`config.mk`:
```
export PLATFORM = asap7
export DESIGN_NAME = wb_arbiter
export DESIGN_NICKNAME = d
export VERILOG_FILES = /design/src/rtl/wb_arbiter.sv
export SDC_FILE = /design/constraint.sdc
export NUM_CORES = 1
export LEC_CHECK = 0
export ABC_AREA = 0
export BUFFER_PORTS_ARGS = -buffer_cell BUFx2_ASAP7_75t_R
export CORE_MARGIN = 1
export CORE_UTILIZATION = 40
export CORNER = TC
export CTS_BUF_LIST = BUFx4_ASAP7_75t_R
export CTS_CLUSTER_DIAMETER = 25
export CTS_CLUSTER_SIZE = 10
export DETAILED_ROUTE_END_ITERATION = 8
export PLACE_DENSITY = 0.66
export SLEW_MARGIN = 20
export SYNTH_ARGS = -nofsm -noshare
export SYNTH_HDL_FRONTEND = slang
export SYNTH_SLANG_ARGS = --single-unit
```
`constraint.sdc`:
```
# times in ps, capacitances in fF
create_clock -name clk -period 345 [get_ports clk]
set_clock_uncertainty 5 [all_clocks]
set_input_delay 17.25 -clock clk [delete_from_list [all_inputs] [get_ports clk]]
set_output_delay 17.25 -clock clk [all_outputs]
set_load 2 [all_outputs]
```
`src/rtl/wb_arbiter.sv`:
```
// wb_arbiter: round-robin write-back arbiter that serialises four register-file
// write requesters through a one-cycle mux-settling SETUP and a one-cycle WRITE.
// Ports:
//   clk       - single clock, rising edge
//   reset     - asynchronous, active-low reset
//   req[3:0]  - per-requester write-back request, level-held until grant
//   dest[19:0]- four 5-bit destination registers, requester i at [5i+4:5i]
//   flush     - aborts a transaction still in SETUP; blocks latching in IDLE
//   grant[3:0]- one-hot commit pulse, high only in WRITE
//   mux_sel   - selector code for mux_MEM_to_REG
//   reg_dst   - register-file write address
//   reg_write - register-file write enable (never for $zero)
//   busy      - high whenever the arbiter is not IDLE
module wb_arbiter #(
    parameter logic [3:0] SEL_R0 = 4'd0,
    parameter logic [3:0] SEL_R1 = 4'd1,
    parameter logic [3:0] SEL_R2 = 4'd2,
    parameter logic [3:0] SEL_R3 = 4'd8
) (
    input  logic        clk,
    input  logic        reset,
    input  logic [3:0]  req,
    input  logic [19:0] dest,
    input  logic        flush,
    output logic [3:0]  grant,
    output logic [3:0]  mux_sel,
    output logic [4:0]  reg_dst,
    output logic        reg_write,
    output logic        busy
);
    typedef enum logic [1:0] {IDLE, SETUP, WRITE} state_t;
    state_t      r_state, w_next;
    logic [1:0]  r_win, r_last, w_win;
    logic [4:0]  r_dst, w_dst;
    logic [3:0]  r_sel, w_sel, w_req;
    logic        w_latch;
    // The committing requester still holds req during WRITE, so it is masked
    // out of the decision for the next winner.
    assign w_req = (r_state == WRITE) ? (req & ~(4'b0001 << r_win)) : req;
    // Search order last+1, last+2, last+3, last; scanning backwards lets the
    // earliest position in that order overwrite the others.
    always_comb begin
        w_win = r_last;
        for (int k = 4; k >= 1; k--)
            if (w_req[r_last + 2'(k)]) w_win = r_last + 2'(k);
    end
    assign w_sel = (w_win == 2'd0) ? SEL_R0 :
                   (w_win == 2'd1) ? SEL_R1 :
                   (w_win == 2'd2) ? SEL_R2 : SEL_R3;
    assign w_dst = dest[5*w_win +: 5];
    always_ff @(posedge clk or negedge reset) begin
        if (!reset) r_state <= IDLE;
        else        r_state <= w_next;
    end
    always_comb begin
        w_next  = r_state;
        w_latch = 1'b0;
        case (r_state)
            IDLE: begin
                w_latch = |w_req && !flush;
                w_next  = w_latch ? SETUP : IDLE;
            end
            SETUP: w_next = flush ? IDLE : WRITE;
            WRITE: begin
                w_latch = |w_req;
                w_next  = w_latch ? SETUP : IDLE;
            end
            default: w_next = IDLE;
        endcase
    end
    always_ff @(posedge clk or negedge reset) begin
        if (!reset) begin
            r_win  <= 2'd0;
            r_dst  <= 5'd0;
            r_sel  <= 4'd0;
            r_last <= 2'd3;
        end else begin
            if (w_latch) begin
                r_win <= w_win;
                r_dst <= w_dst;
                r_sel <= w_sel;
            end
            // Priority only rotates once a transaction is committed to WRITE.
            if (r_state == SETUP && !flush) r_last <= r_win;
        end
    end
    always_comb begin
        busy      = r_state != IDLE;
        mux_sel   = busy ? r_sel : 4'd0;
        reg_dst   = busy ? r_dst : 5'd0;
        reg_write = (r_state == WRITE) && (r_dst != 5'd0);
        grant     = (r_state == WRITE) ? (4'b0001 << r_win) : 4'd0;
    end
endmodule

```
`asap7_excerpts/config.mk`:
```
# From asap7/config.mk (excerpt)
# The design's config.mk overrides what is set with ?=.
export DONT_USE_CELLS          = *x1p*_ASAP7* *xp*_ASAP7*
export DONT_USE_CELLS          += SDF* ICG*
export IO_PLACER_H             ?= M4
export IO_PLACER_V             ?= M5
export PLACE_DENSITY ?= 0.60
export MIN_ROUTING_LAYER       ?= M2
export MIN_CLK_ROUTING_LAYER   ?= M4
export MAX_ROUTING_LAYER       ?= M7
```
`asap7_excerpts/tech.lef`:
```
# From asap7/lef/asap7_tech_1x_201209.lef (excerpt)
LAYER M2
  TYPE ROUTING ;
  DIRECTION HORIZONTAL ;
  WIDTH 0.018 ;
  PITCH 0.045 0.036 ;
END M2
LAYER M3
  TYPE ROUTING ;
  DIRECTION VERTICAL ;
  PITCH 0.036 ;
  WIDTH 0.018 ;
END M3
LAYER M4
  TYPE ROUTING ;
  DIRECTION HORIZONTAL ;
  PITCH 0.048 ;
  WIDTH 0.024 ;
END M4
LAYER M5
  TYPE ROUTING ;
  DIRECTION VERTICAL ;
  PITCH 0.048 ;
  WIDTH 0.024 ;
END M5
LAYER M6
  TYPE ROUTING ;
  DIRECTION HORIZONTAL ;
  PITCH 0.064 ;
  WIDTH 0.032 ;
END M6
LAYER M7
  TYPE ROUTING ;
  DIRECTION VERTICAL ;
  PITCH 0.064 ;
  WIDTH 0.032 ;
  TYPE ROUTING ;
  DIRECTION VERTICAL ;
END M7
# From asap7/lef/asap7sc7p5t_28_R_1x_220121a.lef (excerpt)
SITE asap7sc7p5t
  CLASS CORE ;
  SIZE 0.054 BY 0.270 ;
END asap7sc7p5t
```
`asap7_excerpts/setRC.tcl`:
```
# From asap7/setRC.tcl (excerpt)
# Resistance in kohm and capacitance in fF, per um of wire. Final timing uses extracted values instead.
set_layer_rc -layer M2 -resistance 4.62311E-02 -capacitance 1.84542E-01
set_layer_rc -layer M3 -resistance 3.63251E-02 -capacitance 1.53955E-01
set_layer_rc -layer M4 -resistance 2.03083E-02 -capacitance 1.89434E-01
set_layer_rc -layer M5 -resistance 1.93005E-02 -capacitance 1.71593E-01
set_layer_rc -layer M6 -resistance 1.18619E-02 -capacitance 1.76146E-01
set_layer_rc -layer M7 -resistance 1.25311E-02 -capacitance 1.47030E-01
set_wire_rc -signal -resistance 3.23151E-02 -capacitance 1.73323E-01
set_wire_rc -clock -resistance 5.13971E-02 -capacitance 1.44549E-01
```
`asap7_excerpts/cells.lib`:
```
/* Excerpt of the cell library that the flow read, with its values unchanged. Cells: for some kinds
   of gate, the type with the most total area after synthesis of the first run. Some cells of the
   worst setup path after synthesis of the first run are included. Some of that path's arcs have
   their delay table, in full. Of an arc's conditions, only those that set its delay on the path are
   kept. All files have the units and conditions of the first. Other cells, attributes and tables
   are omitted. */
/* asap7/lib/NLDM/asap7sc7p5t_AO_RVT_TT_nldm_211120.lib.gz */
library (asap7sc7p5t_AO_RVT_TT_nldm_211120) {
  delay_model : table_lookup;
  capacitive_load_unit (1,ff);
  leakage_power_unit : "1pW";
  time_unit : "1ps";
  voltage_unit : "1V";
  nom_temperature : 25;
  nom_voltage : 0.7;
  operating_conditions (PVT_0P7V_25C) {
    process : 1;
    temperature : 25;
    voltage : 0.7;
  }
  cell (AO21x1_ASAP7_75t_R) {
    area : 0.08748;
    leakage_power () {
      value : 121.333;
    }
    pin (Y) {
      direction : output;
      function : "(A1 * A2) + (B)";
    }
    pin (A1) {
      direction : input;
      capacitance : 0.556025;
    }
    pin (A2) {
      direction : input;
      capacitance : 0.57002;
    }
    pin (B) {
      direction : input;
      capacitance : 0.570737;
    }
  }
}
/* asap7/lib/NLDM/asap7sc7p5t_OA_RVT_TT_nldm_211120.lib.gz */
library (asap7sc7p5t_OA_RVT_TT_nldm_211120) {
  lu_table_template (delay_template_7x7_x1) {
    variable_1 : input_net_transition;
    variable_2 : total_output_net_capacitance;
  }
  cell (OA222x2_ASAP7_75t_R) {
    area : 0.17496;
    pin (Y) {
      direction : output;
      function : "(A1 * B1 * C1) + (A1 * B1 * C2) + (A1 * B2 * C1) + (A1 * B2 * C2) + (A2 * B1 * C1) + (A2 * B1 * C2) + (A2 * B2 * C1) + (A2 * B2 * C2)";
      timing () {
        related_pin : "A2";
        timing_sense : positive_unate;
        timing_type : combinational;
        when : "(!A1 * !B1 * B2 * !C1 * C2)";
        cell_rise (delay_template_7x7_x1) {
          index_1 ("5, 10, 20, 40, 80, 160, 320");
          index_2 ("1.44, 2.88, 5.76, 11.52, 23.04, 46.08, 92.16");
          values ( \
            "32.847, 37.3076, 44.5777, 57.1818, 80.6227, 126.489, 217.793", \
            "34.2336, 38.6756, 45.9451, 58.5691, 82.0042, 127.869, 219.173", \
            "37.0901, 41.5429, 48.7994, 61.4241, 84.8649, 130.729, 222.04", \
            "43.4477, 47.8756, 55.0911, 67.702, 91.1519, 137.025, 228.331", \
            "53.6303, 58.1827, 65.5045, 78.1485, 101.672, 147.551, 238.86", \
            "67.8969, 72.5912, 80.0293, 92.7282, 116.321, 162.424, 253.785", \
            "86.4844, 91.7162, 99.5339, 112.365, 136.1, 182.093, 273.969" \
          );
        }
      }
    }
    pin (A1) {
      direction : input;
      capacitance : 0.589071;
    }
    pin (A2) {
      direction : input;
      capacitance : 0.54543;
    }
    pin (B1) {
      direction : input;
      capacitance : 0.544597;
    }
    pin (B2) {
      direction : input;
      capacitance : 0.498912;
    }
    pin (C1) {
      direction : input;
      capacitance : 0.548482;
    }
    pin (C2) {
      direction : input;
      capacitance : 0.515187;
    }
  }
}
/* asap7/lib/NLDM/asap7sc7p5t_SEQ_RVT_TT_nldm_220123.lib */
library (asap7sc7p5t_SEQ_RVT_TT_nldm_220123) {
  cell (DFFASRHQNx1_ASAP7_75t_R) {
    area : 0.37908;
    leakage_power () {
      value : 288.555;
    }
    pin (QN) {
      direction : output;
      function : "IQN";
    }
    pin (CLK) {
      direction : input;
      capacitance : 0.462899;
    }
    pin (D) {
      direction : input;
      capacitance : 0.561679;
    }
    pin (RESETN) {
      direction : input;
      capacitance : 0.73979;
    }
    pin (SETN) {
      direction : input;
      capacitance : 1.07945;
    }
    ff (IQN,IQNN) {
      clear : "!SETN";
      clocked_on : "CLK";
      next_state : "!D";
      preset : "!RESETN";
    }
  }
}
/* asap7/lib/NLDM/asap7sc7p5t_SIMPLE_RVT_TT_nldm_211120.lib.gz */
library (asap7sc7p5t_SIMPLE_RVT_TT_nldm_211120) {
  lu_table_template (delay_template_7x7_x1) {
    variable_1 : input_net_transition;
    variable_2 : total_output_net_capacitance;
  }
  cell (NAND2x1_ASAP7_75t_R) {
    area : 0.08748;
    leakage_power () {
      value : 91.2355;
    }
    pin (Y) {
      direction : output;
      function : "(!A) + (!B)";
    }
    pin (A) {
      direction : input;
      capacitance : 0.990183;
    }
    pin (B) {
      direction : input;
      capacitance : 0.990331;
    }
  }
  cell (NOR2x1_ASAP7_75t_R) {
    area : 0.08748;
    leakage_power () {
      value : 82.0628;
    }
    pin (Y) {
      direction : output;
      function : "(!A * !B)";
    }
    pin (A) {
      direction : input;
      capacitance : 1.00136;
    }
    pin (B) {
      direction : input;
      capacitance : 1.01718;
    }
  }
  cell (OR3x1_ASAP7_75t_R) {
    area : 0.08748;
    pin (Y) {
      direction : output;
      function : "(A) + (B) + (C)";
      timing () {
        related_pin : "C";
        timing_sense : positive_unate;
        timing_type : combinational;
        cell_rise (delay_template_7x7_x1) {
          index_1 ("5, 10, 20, 40, 80, 160, 320");
          index_2 ("0.72, 1.44, 2.88, 5.76, 11.52, 23.04, 46.08");
          values ( \
            "14.2553, 17.3658, 23.2396, 34.7111, 57.4736, 102.87, 193.593", \
            "16.0139, 19.159, 25.0419, 36.5235, 59.279, 104.677, 195.392", \
            "19.1532, 22.2542, 28.1275, 39.6234, 62.4006, 107.812, 198.546", \
            "23.645, 26.787, 32.7036, 44.2243, 67.0239, 112.446, 203.179", \
            "29.68, 32.863, 38.6719, 50.3791, 73.158, 118.585, 209.32", \
            "37.4762, 40.8174, 46.7366, 58.2082, 81.0515, 126.735, 217.438", \
            "46.9761, 50.6463, 56.7742, 68.2082, 91.0297, 136.649, 227.424" \
          );
        }
      }
    }
    pin (A) {
      direction : input;
      capacitance : 0.591509;
    }
    pin (B) {
      direction : input;
      capacitance : 0.553062;
    }
    pin (C) {
      direction : input;
      capacitance : 0.553348;
    }
  }
}
```
# After elaboration in Yosys (flattened, before gate mapping)
# Index checks and enable logic that the tools add are counted.
# op_classes
bitwise	2
n_mux	21
multipliers	1
n_reduce_logical	9
n_shift	2
add_sub_neg	3
n_lt_le_gt_ge	3
n_eq_ne	4
# ops
cell	n
$mux 4	6
$shiftx 20x6->5	1
$lt 2x3->1 const B	3
$mux 2	4
$bmux 1 s2	3
$pmux 2 s3	1
$mul 3x2->5 const A	1
$mux 1	5
$mux 5	1
$reduce_bool 5->1	1
$add 2x2->2 const B	2
$and 4x4->4	1
$eq 2x1->1 const B	2
$eq 2x2->1 const B	2
$logic_not 2->1	2
$not 4->4	1
$reduce_or 4->1	1
$shl 1x2->4 const A	1
$logic_and 1x1->1	3
$add 2x1->2 const B	1
$pmux 1 s2	1
$reduce_bool 2->1	1
$logic_not 1->1	1
# totals
elab_cells	50
regBits	15
out_inout_bits	15
inputBits	27

# Depth between registers and ports, before layout
# Gate-level depths: netlist of the first run.
# logic_depth
depth_word	13
depth_mapped	10
ltp_nobuf	8

# Least setup slack after synthesis of the first run
# No wires, ideal clock.
# synth_path
kind	reg2reg
start	reg r_win[1]
end	reg r_dst[0]
required_time_ps	331.5
synth_period_minus_slack_ps	333.9
setup_ps	8.5
path_stages_with_launch	10
path_buffers	1
path_slack_ps	11.1
t_arrival_ps	320.4
cell_sequence	DFFASRHQNx1 > INVx2 > OR4x2 > INVx5 > OR3x1 > OA222x2 > NAND2x2 > BUFx6f > AO221x1 > OA211x2
# synth_between
elab_chain_len	11
word_cells_on_any_way	18
cone_classes	mul: 1; shift: 2; mux: 11; bitwise: 2; reduce/logical: 2
# synth_lines
element	line_no	text
start: declaration	33	logic [1:0] r_win, r_last, w_win;
start signal: assignment	79	r_win <= w_win;
$shl 1x2->4 (*)	39	assign w_req = (r_state == WRITE) ? (req & ~(4'b0001 << r_win)) : req;
$not 4->4 (*)	39	
$and 4x4->4 (*)	39	
$mux 4 (*)	39	
$bmux 1 s2	45	if (w_req[r_last + 2'(k)]) w_win = r_last + 2'(k);
$mux 1 (implied by the code)	45	
$mux 2 (3 in series)	45	
$mul 3x2->5	50	assign w_dst = dest[5*w_win +: 5];
$shiftx 20x6->5	50	
end signal: assignment	80	r_dst <= w_dst;
end: declaration	34	logic [4:0] r_dst, w_dst;
# Every way passes the cells marked *; elsewhere a longest branch is shown, timed or not. The select of a mux whose other input is x is not followed.
# A chain may end at the register's enable or synchronous reset.

# Worst setup path in the final report of the first run
# Ends and elaborated chain as after synthesis.

# The excerpt's cells in the synthesized netlist of the first run
# synth_cell_usage
cell_type	n	total_area_um2
DFFASRHQNx1	14	5.307
AO21x1	11	0.962
NAND2x1	10	0.875
NOR2x1	8	0.700
OR3x1	5	0.437
OA222x2	1	0.175
other types (26)	76	7.873
total	125	16.330

# Slew, load and delay along the worst setup path after synthesis of the first run
# No wires, ideal clock.
# synth_path_start
kind	reg2reg
launch_clk_at_ps	0.0
# synth_arcs
cell_type	pins	edges	input_transition_ps	output_load_fF	cell_delay_ps
DFFASRHQNx1	CLK -> QN	rise -> rise	0.0	4.82	72.8
INVx2	A -> Y	rise -> fall	55.4	1.12	12.9
OR4x2	D -> Y	fall -> fall	14.7	6.86	61.8
INVx5	A -> Y	fall -> rise	36.2	3.02	13.4
OR3x1	C -> Y	rise -> rise	14.9	0.54	16.8
OA222x2	A2 -> Y	rise -> rise	9.0	4.96	43.7
NAND2x2	B -> Y	rise -> fall	30.9	1.64	12.3
BUFx6f	A -> Y	fall -> fall	14.0	5.60	21.2
AO221x1	A2 -> Y	fall -> fall	11.1	0.40	29.4
OA211x2	C -> Y	fall -> fall	10.2	0.56	36.2
# synth_path_end
t_arrival_ps	320.4
required_time_ps	331.5
path_slack_ps	11.1

==> summary.md, run 1 <==
| Metric | Value |
|---|---|
| Status | `finished clean` |
| Sequential share of the synthesized area | `0.325` |
| Max Transition Viols Final | `0` |
| Max FO, Critical Path | `11` |
| Max Cap Viol | `0` |
| Placed Cells | `223` |
| Routability Congestion | `0.492` |
| Syn Std Cell Area | `16.3 µm²` |
| Port Buffers | `40` |
| Slowest-stage cell, CP | `DFFASRHQNx1` |
| Max-slew headroom | `0.791` |
| Int Power | `0.000181 W` |
| Fmax | `2970 MHz` |
| Clk Latency, worst-skew pair | `49 ps` |
| Synth cell types | `32` |
| Row cnt | `23` |
| Setup ws final | `8.11 ps` |
| Hold Fails Final Rpt | `0` |
| CTS tree | `built` |
| Warnings from Yosys | `1` |
| Antenna viol nets, final | `0` |
| Drt drc | `0` |
| CP endpoint kind | `register` |
| Commonest non-fill, non-tap cell in the layout | `BUFx2` |
| Final setup vio count | `0` |
| Core area | `39.2 µm²` |
| Global-route wire length before repair | `554 µm` |
| Clk slew on worst S/H paths | `19 ps` |
| Worst r2r path cells | `8` |
| Syn avg cell area | `0.131 µm²` |
| Worst-Margin Slew | `66.9 ps` |
| Max IR drop VDD | `0.00374 V` |
| Placement Setup Slack | `1.58 ps` |
| Worst Hold Path Cells | `3` |
| Leak | `15.1 nW` |
| Clock H-tree levels | `1` |
| Non-filler cells, final | `233` |
| CP required | `384 ps` |
| Flops & latches, synth | `14` |
| Via density | `5.88` |
| Period utilization | `0.976` |
| Critical Path Stages | `8` |
| Number of global-route vias before repair | `1283` |
| Logic pwr share | `0.558` |
| IO Count | `42` |
| Switch share | `0.407` |
| Clock buffer count from CTS | `3` |
| Crit-path cells | `INVx2, OR4x2, INVx5, OR3x1, OA222x2, NAND2x2, AO221x1, OA211x2` |
| GRT Residual Overflow | `0` |
| Ratio of cells with drive above 1 in the final layout | `0.481` |
| Layout Nets | `216` |
| Arrival @ worst endpoint | `376 ps` |
| Vias | `1370` |
| Period minus WS final | `337 ps` |
| Crit start category | `register` |
| Primary FF master, synth | `DFFASRHQNx1` |
| HP Class | `in2reg` |
| CTS max path bufs | `2` |
| Seq pwr share | `0.342` |
| Clock Power Share | `0.101` |
| Layout area overhead | `33.7%` |
| Die width | `8.39 µm` |
| Commonest non-fill, non-tap cells in the layout | `45 x BUFx2, 14 x DFFASRHQNx1, 14 x TIEHIx1, 12 x INVx1, 11 x AO21x1` |
| GRT Overall Usage | `0.0632` |
| Asr flop ratio synth | `1.00` |
| Psw | `0.000125 W` |
| DP HPWL | `297 µm` |
| Full die area | `70.4 µm²` |
| Drt pass-1 iters | `2` |
| WL final | `355 µm` |
| Cell family with most CP delay | `compound AO/OA/AOI/OAI gates` |
| Ant diodes | `0` |
| Initial core utilization | `0.416` |
| Syn Inst Count | `125` |
| Worst path max stage delay | `80 ps` |
| Initial DRC count | `28` |
| CP Buf/Inv Count | `2` |
| Die H | `8.39 µm` |
| Clock root cell | `BUFx4` |
| Largest net degree at the start of global routing | `15` |
| Critical path type | `reg2reg` |
| PD cells | `14000 mW/mm²` |
| WL/cell | `1.52 µm` |
| Clock Sinks | `14` |
## power by group through the flow
stage / Combinational, W / Clock, W / Sequential, W
floorplan: 0.000140 / 0 / 0.0000999
global placement: 0.000163 / 0 / 0.000106
detailed placement: 0.000164 / 0 / 0.000107
CTS: 0.000166 / 0.0000307 / 0.000106
global route: 0.000179 / 0.0000323 / 0.000107
finish: 0.000171 / 0.0000308 / 0.000105
## Yosys cell counts (2+ instances only)
master,count,share of area
BUFx2,4,0.018
OA31x2,2,0.027
INVx1,12,0.032
AO21x1,11,0.059
AND2x2,6,0.032
AO221x1,5,0.045
AO211x2,3,0.043
AND3x1,5,0.027
BUFx6f,2,0.018
OA21x2,4,0.025
DFFASRHQNx1,14,0.33
AOI211x1,2,0.021
OAI21x1,3,0.021
AND4x1,2,0.013
INVx2,3,0.011
OR3x1,5,0.027
NOR2x1,8,0.043
OA211x2,5,0.036
NAND2x1,10,0.054
AOI21x1,3,0.021
OR2x2,5,0.027
## path summary, 6_finish.rpt
kind,from,endpoint,slack [ps]
setup / recovery,r_win[1],r_dst[0],8
hold / removal,dest[6],r_dst[1],1
setup reg to reg,r_win[1],r_dst[0],8
hold reg to reg,r_sel[3],r_sel[3],53
max in group asynchronous,reset,r_last[0],281
min in group asynchronous,reset,r_dst[0],12
## worst register-to-register path: stages, from the launching register on
cell and delay [ps]:
DFFASRHQNx1 80, INVx2 16, OR4x2 58, INVx5 13, OR3x1 16, OA222x2 45, NAND2x2 24, AO221x1 37
OA211x2 38
## layer usage
| metal | share of wire | wire, µm | GRT usage |
|---|---|---|---|
| M4 | 0.10 | 37 | 0.0246 |
| M6 | 0 | 0 | 0 |
| M3 | 0.45 | 158 | 0.117 |
| M2 | 0.37 | 132 | 0.140 |
| M5 | 0.070 | 25 | 0.0302 |
| M7 | 0 | 0 | 0 |
## flip-flops by register name, summed over array words and instances (netlist names)
| register | count |
|---|---|
| r_dst | 5 |
| r_sel | 3 |
| r_state | 2 |
| r_last | 2 |
| r_win | 2 |
## through the flow
stage	power, W	area [µm²]	TNS (ps)	utilization	hold WS [ps]
2_1_floorplan	0.000240	16.9	0	-	-14.4
3_3_place_gp	0.000269	21.0	0	0.535	20.9
3_5_place_dp	0.000271	21.0	0	0.535	21.3
4_1_cts	0.000302	21.7	0	0.552	1.52
5_1_grt	0.000318	21.8	-0.779	0.557	0.611
6_report	0.000306	21.8	0	0.557	1.28
## area by class of cell
cell class / count / area [µm²]
timing repair buffer: 53 / 3.98
inverter: 16 / 0.802
tap: 46 / 1.34
fill: 227 / 17.4
multi-input combinational: 86 / 9.45
clock buffer: 3 / 0.306
tie: 15 / 0.656
sequential: 14 / 5.31
## cell families after synthesis
| kind of cell | after synthesis | share of synthesized area |
|---|---|---|
| AO/OA/AOI/OAI | 40 | 0.318 |
| AND/OR/NAND/NOR | 46 | 0.260 |
| buffers and inverters | 23 | 0.0920 |
| other | 2 | 0.00536 |
| flip-flops | 14 | 0.325 |
## what timing repair did
item | 4_1_cts | 5_1_grt
resized for setup | 0 | 1
hold buffers | 5 | 0
endpoints found under the hold margin | 16 | 0
setup endpoints to repair | 0 | 6
setup buffers | 0 | 2
Note: power is estimated with default switching activity, not from simulation.
==> run 2: changes to the inputs <==
--- a/config.mk
+++ b/config.mk
@@ -5,7 +5,7 @@
 export SDC_FILE = /design/constraint.sdc
 export NUM_CORES = 1
 export LEC_CHECK = 0
-export ABC_AREA = 0
+export ABC_AREA = 1
 export BUFFER_PORTS_ARGS = -buffer_cell BUFx2_ASAP7_75t_R
 export CORE_MARGIN = 1
 export CORE_UTILIZATION = 40
@@ -14,7 +14,6 @@
 export CTS_CLUSTER_DIAMETER = 25
 export CTS_CLUSTER_SIZE = 10
 export DETAILED_ROUTE_END_ITERATION = 8
-export PLACE_DENSITY = 0.66
 export SLEW_MARGIN = 20
 export SYNTH_ARGS = -nofsm -noshare
 export SYNTH_HDL_FRONTEND = slang
==> summary.md, run 2 <==
| Metric | Value |
|---|---|
| Overall Power | `0.000671 W (+120%)` |
| CP required | `373 ps (-11 ps)` |
| CTS tree | `built` |
| Arrival @ worst endpoint | `379 ps (+4 ps)` |
| HP Class | `in2reg` |
| Initial DRC count | `7 (-75%)` |
| Top Registers | `r_dst x5, r_sel x3` |
| Drt pass-1 iters | `2 (unchanged)` |
| Flops & latches, synth | `14 (unchanged)` |
| Fill cell count | `345 (+52%)` |
| IO Count | `42 (unchanged)` |
| Synth area leaders | `DFFASRHQNx1 24%, AOI21x1 12%, NAND2x1 11%` |
| Primary FF master, synth | `DFFASRHQNx1` |
| Top cells by count, synth | `28 x NAND2x1, 26 x NOR2x1, 22 x AOI21x1` |
| Clock H-tree levels | `1 (unchanged)` |
| Max FO, Critical Path | `10 (-1)` |
| Max-slew headroom | `0.747 (-0.0439)` |
| Hold Fails Final Rpt | `1 (+1)` |
| Setup ws final | `-6.77 ps (-14.9 ps)` |
| Asr flop ratio synth | `1.00 (unchanged)` |
| Clk slew on worst S/H paths | `19 ps (about the same)` |
| Top-area cell type share of the netlist area | `0.243 (-0.0815)` |
| Via density | `5.43 (-7.7%)` |
| Final setup vio count | `5 (+5)` |
| DP Area | `28.2 µm² (+34%)` |
| Clock buffer count from CTS | `3 (unchanged)` |
| Max IR drop VDD | `0.00436 V (+17%)` |
| GRT Overall Usage | `0.0674 (+0.00426)` |
| RSZ-0062 raised after global routing | `yes` |
| Syn avg cell area | `0.115 µm² (-12%)` |
| Clock root cell | `BUFx4` |
| Full die area | `88.0 µm² (+25%)` |
| Placed Cells | `313 (+40%)` |
| Layout area overhead | `38.8%` |
| DP HPWL | `377 µm (+27%)` |
| PD cells | `22200 mW/mm² (+58%)` |
| Antenna viol nets, final | `0 (unchanged)` |
| Routability Congestion | `0.526 (+6.9%)` |
| Vias | `1812 (+32%)` |
| Syn Inst Count | `189 (+51%)` |
| Drt drc | `0 (unchanged)` |
| Critical path type | `reg2reg` |
| Period utilization | `1.02 (+0.0431)` |
| Clock Sinks | `14 (unchanged)` |
| Number of global-route vias before repair | `1802 (+40%)` |
| Largest net degree at the start of global routing | `15 (unchanged)` |
| Layout Nets | `308 (+43%)` |
| Worst-Margin Slew | `81.0 ps (+14.0 ps)` |
| GRT Residual Overflow | `0 (unchanged)` |
| Synth cell types | `26 (-19%)` |
| Period minus WS final | `352 ps (+14.9 ps)` |
| Max Transition Viols Final | `0 (unchanged)` |
| Clk Latency, worst-skew pair | `49 ps (about the same)` |
| Die H | `9.38 µm (+12%)` |
| Non-filler cells, final | `334 (+43%)` |
| CP endpoint kind | `register` |
| Initial core utilization | `0.407 (-0.00908)` |
| Core area | `53.5 µm² (+36%)` |
| Die width | `9.38 µm (+12%)` |
| Max reg flops | `5 (unchanged)` |
| Core Util, Final | `0.565 (+0.00842)` |
| Port Buffers | `40 (unchanged)` |
| Worst Hold Path Cells | `5 (+2)` |
| Final hold slack | `-0.0549 ps (-1.34 ps)` |
| Commonest non-fill, non-tap cells in the layout | `47 x BUFx2, 33 x BUFx3, 29 x NAND2x1, 26 x NOR2x1, 22 x AOI21x1` |
| Row cnt | `27 (+17%)` |
| Commonest non-fill, non-tap cell in the layout | `BUFx2` |
| Crit start category | `register` |
| Syn Std Cell Area | `21.8 µm² (+33%)` |
| Sequential share of the synthesized area | `0.243 (-0.0815)` |
| CTS max path bufs | `2 (unchanged)` |
| Warnings from Yosys | `1 (unchanged)` |
| Failing checks | `hold timing, setup timing` |
| Max Cap Viol | `0 (unchanged)` |
| Design area | `30.3 µm² (+39%)` |
| WL/cell | `1.35 µm (-12%)` |
| Status | `finished with violations` |
| Biggest area consumer among synthesized cells | `DFFASRHQNx1` |
| Fmax | `2840 MHz (-4.2%)` |
| WL final | `450 µm (+27%)` |
| Most common cell in the netlist | `NAND2x1` |
| Ratio of cells with drive above 1 in the final layout | `0.407 (-0.0741)` |
| Top reg by flops | `r_dst` |
| Global-route wire length before repair | `772 µm (+39%)` |
| Ant diodes | `0 (unchanged)` |
| Leak | `22.5 nW (+49%)` |
| Worst r2r path cells | `13 (+5)` |
[run 2: changes by cell type after synthesis, sizes merged, moves of 4 or more]
cell / before / now
NOR2: 8 / 29
NAND2: 11 / 31
AOI21: 3 / 22
OAI21: 3 / 19
INV: 16 / 24
AO221: 5 / 0
OA211: 5 / 0
OR2: 5 / 0
AND2: 7 / 11
BUF: 7 / 11
OA21: 4 / 0
OR3: 5 / 1
[run 2: power breakdown]
part | internal [W] | switching [W] | total [W] | leakage, nW
combinational | 0.000241 | 0.000303 | 0.000544 | 19.7
clock | 0.0000164 | 0.0000161 | 0.0000325 | 0.409
sequential | 0.0000766 | 0.0000182 | 0.0000948 | 2.40
total | 0.000334 | 0.000337 | 0.000671 | 22.5
[run 2: critical path, cell delays in order, from the launching register on]
cell         delay [ps]
DFFASRHQNx1          78
BUFx3                43
NAND2x1              21
NOR2x1               15
NOR2x1               20
INVx2                13
NOR2x1               13
AOI21x1              19
NAND2x2              23
BUFx6f               23
NAND3x2              14
OAI21x1              17
NOR2x1               16
AOI21x1              12
[run 2: worst paths after layout]
path                                  end  slack [ps]  startpoint
min in group asynchronous        r_sel[1]          11       reset
worst max register to register   r_dst[0]          -7   r_last[0]
worst min-delay path             r_dst[4]       -0.05    dest[19]
max in group asynchronous       r_last[1]         279       reset
worst max-delay path             r_dst[0]          -7   r_last[0]
worst min register to register   r_sel[1]          64    r_sel[1]
[run 2: cell type report]
| cell class | count | area [µm²] | area share |
|---|---|---|---|
| multi-input cells | 139 | 14.3 | 0.472 |
| flip-flops and latches | 14 | 5.31 | 0.175 |
| clock buffers | 3 | 0.306 | 0.0101 |
| clock inverters | 1 | 0.0583 | 0.00193 |
| tie cells | 15 | 0.656 | 0.0217 |
| repair buffers | 84 | 6.90 | 0.228 |
| well taps | 54 | 1.57 | 0.0520 |
| inverters | 24 | 1.18 | 0.0390 |
[run 2: per-layer routing]
layer	track usage	routed length [µm]
M3	0.131	210
M2	0.155	175
M6	0	0
M4	0.0169	37
M7	0	0
M5	0.0250	26
[run 2: per-stage QoR]
stage          setup WS [ps]  TNS [ps]
2_1_floorplan         -0.627     -1.88
3_3_place_gp           -8.44     -40.9
3_5_place_dp           -10.1     -44.8
4_1_cts                -7.44     -36.7
5_1_grt                -21.7      -123
6_report               -6.77     -28.6
[run 2: what timing repair did]
action                                 in CTS  in global routing
setup endpoints to repair                   8                 10
endpoints found under the hold margin      18                  0
pin swaps                                   3                 11
setup buffers                               3                  6
hold buffers                                7                  0
gates cloned                                1                  0
gates resized for setup                     5                  0
[run 2: cell families (layout without fill, tap and decap cells)]
logic type / after synthesis / after routing / share of synthesized area
AND/OR/NAND/NOR: 83 / 84 / 0.359
AO/OA/AOI/OAI: 54 / 54 / 0.276
buffers and inverters: 35 / 112 / 0.111
flip-flops: 14 / 14 / 0.243
other: 2 / 15 / 0.00401
XOR/XNOR: 1 / 1 / 0.00736
==> run 3: changes to the inputs <==
--- a/config.mk
+++ b/config.mk
@@ -8,7 +8,7 @@
 export ABC_AREA = 1
 export BUFFER_PORTS_ARGS = -buffer_cell BUFx2_ASAP7_75t_R
 export CORE_MARGIN = 1
-export CORE_UTILIZATION = 40
+export CORE_UTILIZATION = 25
 export CORNER = TC
 export CTS_BUF_LIST = BUFx4_ASAP7_75t_R
 export CTS_CLUSTER_DIAMETER = 25
==> summary.md, run 3 (synthesis gave the netlist of run 2 again) <==
| Metric | Value |
|---|---|
| Status | `finished with violations` |
| Failing checks | `hold timing, setup timing` |
| Top reg by flops | `r_dst` |
| Clock Sinks | `14 (unchanged)` |
| Max Transition Viols Final | `0 (unchanged)` |
| Initial DRC count | `31 (+24)` |
| CP most frequent cell | `NAND2x1` |
| WL final | `496 µm (+10%)` |
| Vias | `1862 (+2.8%)` |
| PD cells | `21800 mW/mm² (-1.6%)` |
| CTS max path bufs | `2 (unchanged)` |
| Drt pass-1 iters | `2 (unchanged)` |
| GRT Overall Usage | `0.0502 (-0.0172)` |
| Global-route wire length before repair | `836 µm (+8.3%)` |
| Setup ws final | `-9.58 ps (-2.81 ps)` |
| Worst path max stage delay | `80 ps (+3 ps)` |
| Fmax | `2820 MHz (-0.79%)` |
| Max reg flops | `5 (unchanged)` |
| CP required | `373 ps (about the same)` |
| WL/cell | `1.38 µm (+2.3%)` |
| Setup tns final | `-49.9 ps (-21.4 ps)` |
| Int Power | `0.000350 W (+4.9%)` |
| RSZ-0062 raised after global routing | `yes` |
| Number of global-route vias before repair | `1883 (+4.5%)` |
| Leak | `24.3 nW (+7.9%)` |
| Core Util, Final | `0.373 (-0.192)` |
| Logic pwr share | `0.812 (+0.002)` |
| Switch share | `0.495 (-0.00702)` |
| Max-slew headroom | `0.784 (+0.0370)` |
| Largest net degree at the start of global routing | `15 (unchanged)` |
| Crit start category | `register` |
| Clock H-tree levels | `1 (unchanged)` |
| M3 Wirelength | `239 µm (+14%)` |
| Clk slew on worst S/H paths | `19 ps (about the same)` |
| Register area | `5.31 µm² (unchanged)` |
| Clock buffer count from CTS | `3 (unchanged)` |
| Top Registers | `r_dst x5, r_sel x3` |
| Routability Congestion | `0.546 (+3.7%)` |
| Row cnt | `34 (+26%)` |
| Full die area | `129 µm² (+46%)` |
| Clk Latency, worst-skew pair | `49 ps (about the same)` |
| Max Cap Viol | `0 (unchanged)` |
| Layout Nets | `320 (+3.9%)` |
| Placement Setup Slack | `-13.8 ps (-3.64 ps)` |
| Die H | `11.3 µm (+21%)` |
| IO Count | `42 (unchanged)` |
| Hold Fails Final Rpt | `1 (unchanged)` |
| Max IR drop VDD | `0.00571 V (+31%)` |
| Crit-path cells | `INVx2, NOR2x2, AOI21x1, NOR2x1, OAI21x1, NAND2x1, NOR2x1, OAI21x1, NAND2x1, NAND2x1, AO21x1, AOI21x1` |
| Die width | `11.3 µm (+21%)` |
| Fill cell count | `448 (+30%)` |
| Final hold slack | `-2.17 ps (-2.11 ps)` |
| Layout area overhead | `45.9%` |
| Max FO, Critical Path | `5 (-5)` |
| Clock Power Share | `0.047 (about the same)` |
| Antenna viol nets, final | `0 (unchanged)` |
| Ant diodes | `0 (unchanged)` |
| Worst-Margin Slew | `69.1 ps (-11.9 ps)` |
| Commonest non-fill, non-tap cell in the layout | `BUFx2` |
| Period utilization | `1.03 (+0.00814)` |
| Clock root cell | `BUFx4` |
| Multi-input logic area | `14.3 µm² (+0.31%)` |
| CP endpoint kind | `register` |
| Period minus WS final | `355 ps (+2.81 ps)` |
| Core area | `85.3 µm² (+59%)` |
| Port Buffers | `40 (unchanged)` |
| M4 routed WL | `51 µm (+38%)` |
| Drt drc | `0 (unchanged)` |
| DP HPWL | `398 µm (+5.5%)` |
| Final setup vio count | `6 (+1)` |
| Psw | `0.000344 W (+2.0%)` |
| Ratio of cells with drive above 1 in the final layout | `0.442 (+0.0346)` |
| Slowest-stage cell, CP | `DFFASRHQNx1` |
| Initial core utilization | `0.256 (-0.151)` |
| Wl on M2 | `191 µm (+9.1%)` |
| CTS tree | `built` |
| Critical path type | `reg2reg` |
| GRT Residual Overflow | `0 (unchanged)` |
| Commonest non-fill, non-tap cells in the layout | `50 x BUFx2, 41 x BUFx3, 27 x NAND2x1, 26 x NOR2x1, 22 x AOI21x1` |
| Via density | `5.17 (-4.7%)` |
| Seq pwr share | `0.141 (about the same)` |
| Arrival @ worst endpoint | `382 ps (+3 ps)` |
| HP Class | `in2reg` |
[run 3: cell types whose count changed in the layout (fill, tap and decap cells not counted), moves of 2 or more]
cell     delta
NAND2x1     -2
BUFx2       +3
BUFx3       +8
INVx1       -2
NAND2x2     +2
INVx2       +2
[run 3: final cells by class]
cell class	count	area share
Inverter	24	0.0381
Tie cell	15	0.0206
Clock inverter	1	0.00183
Sequential cell	14	0.167
Clock buffer	3	0.00963
Timing Repair Buffer	96	0.250
Tap cell	68	0.0624
Multi-Input combinational cell	139	0.450
[run 3: worst max-delay path, delay by kind of cell, from the launching register on]
kind                   cells  cell delay (ps)
AO/OA/AOI/OAI              5              102
buffers and inverters      1               22
flip-flops                 1               80
AND/OR/NAND/NOR            6              125
[run 3: per-stage QoR]
stage	area, µm²	power, W	std cells
after floorplan	22.4	0.000483	202
after global placement	29.1	0.000589	332
after detailed placement	29.1	0.000590	332
after CTS	31.2	0.000668	353
after global routing	31.8	0.000727	360
final	31.8	0.000694	360
[run 3: layer usage]
metal / track usage / part of all wire
M7: 0 / 0
M6: 0 / 0
M5: 0.0103 / 0.028
M4: 0.0209 / 0.10
M3: 0.0992 / 0.48
M2: 0.114 / 0.39
[run 3: repair_timing]
| item | 4_1_cts | 5_1_grt |
|---|---|---|
| gates cloned | 1 | 0 |
| hold buffers | 9 | 1 |
| resized for setup | 4 | 1 |
| endpoints found under the hold margin | 20 | 1 |
| setup buffers | 7 | 6 |
| endpoints found under the setup margin | 7 | 9 |
| pin swaps | 25 | 13 |
[run 3: worst paths after layout]
kind | from | end | slack [ps] | depth (start not counted)
worst max-delay path | r_state[0] | r_dst[0] | -10 | 12
worst min-delay path | dest[2] | r_dst[2] | -2 | 4
worst max register to register | r_state[0] | r_dst[0] | -10 | 12
worst min register to register | r_sel[1] | r_sel[1] | 64 | 2
max in group asynchronous | reset | r_last[0] | 281 | 4
min in group asynchronous | reset | r_win[0] | 11 | 4
[run 3: power groups by stage]
stage                     clock network, W  registers (W)  logic [W]
after global routing             0.0000342      0.0000997   0.000593
after detailed placement                 0      0.0000988   0.000491
after floorplan                          0      0.0000913   0.000392
final                            0.0000325      0.0000979   0.000564
after CTS                        0.0000327      0.0000978   0.000537
after global placement                   0      0.0000986   0.000490
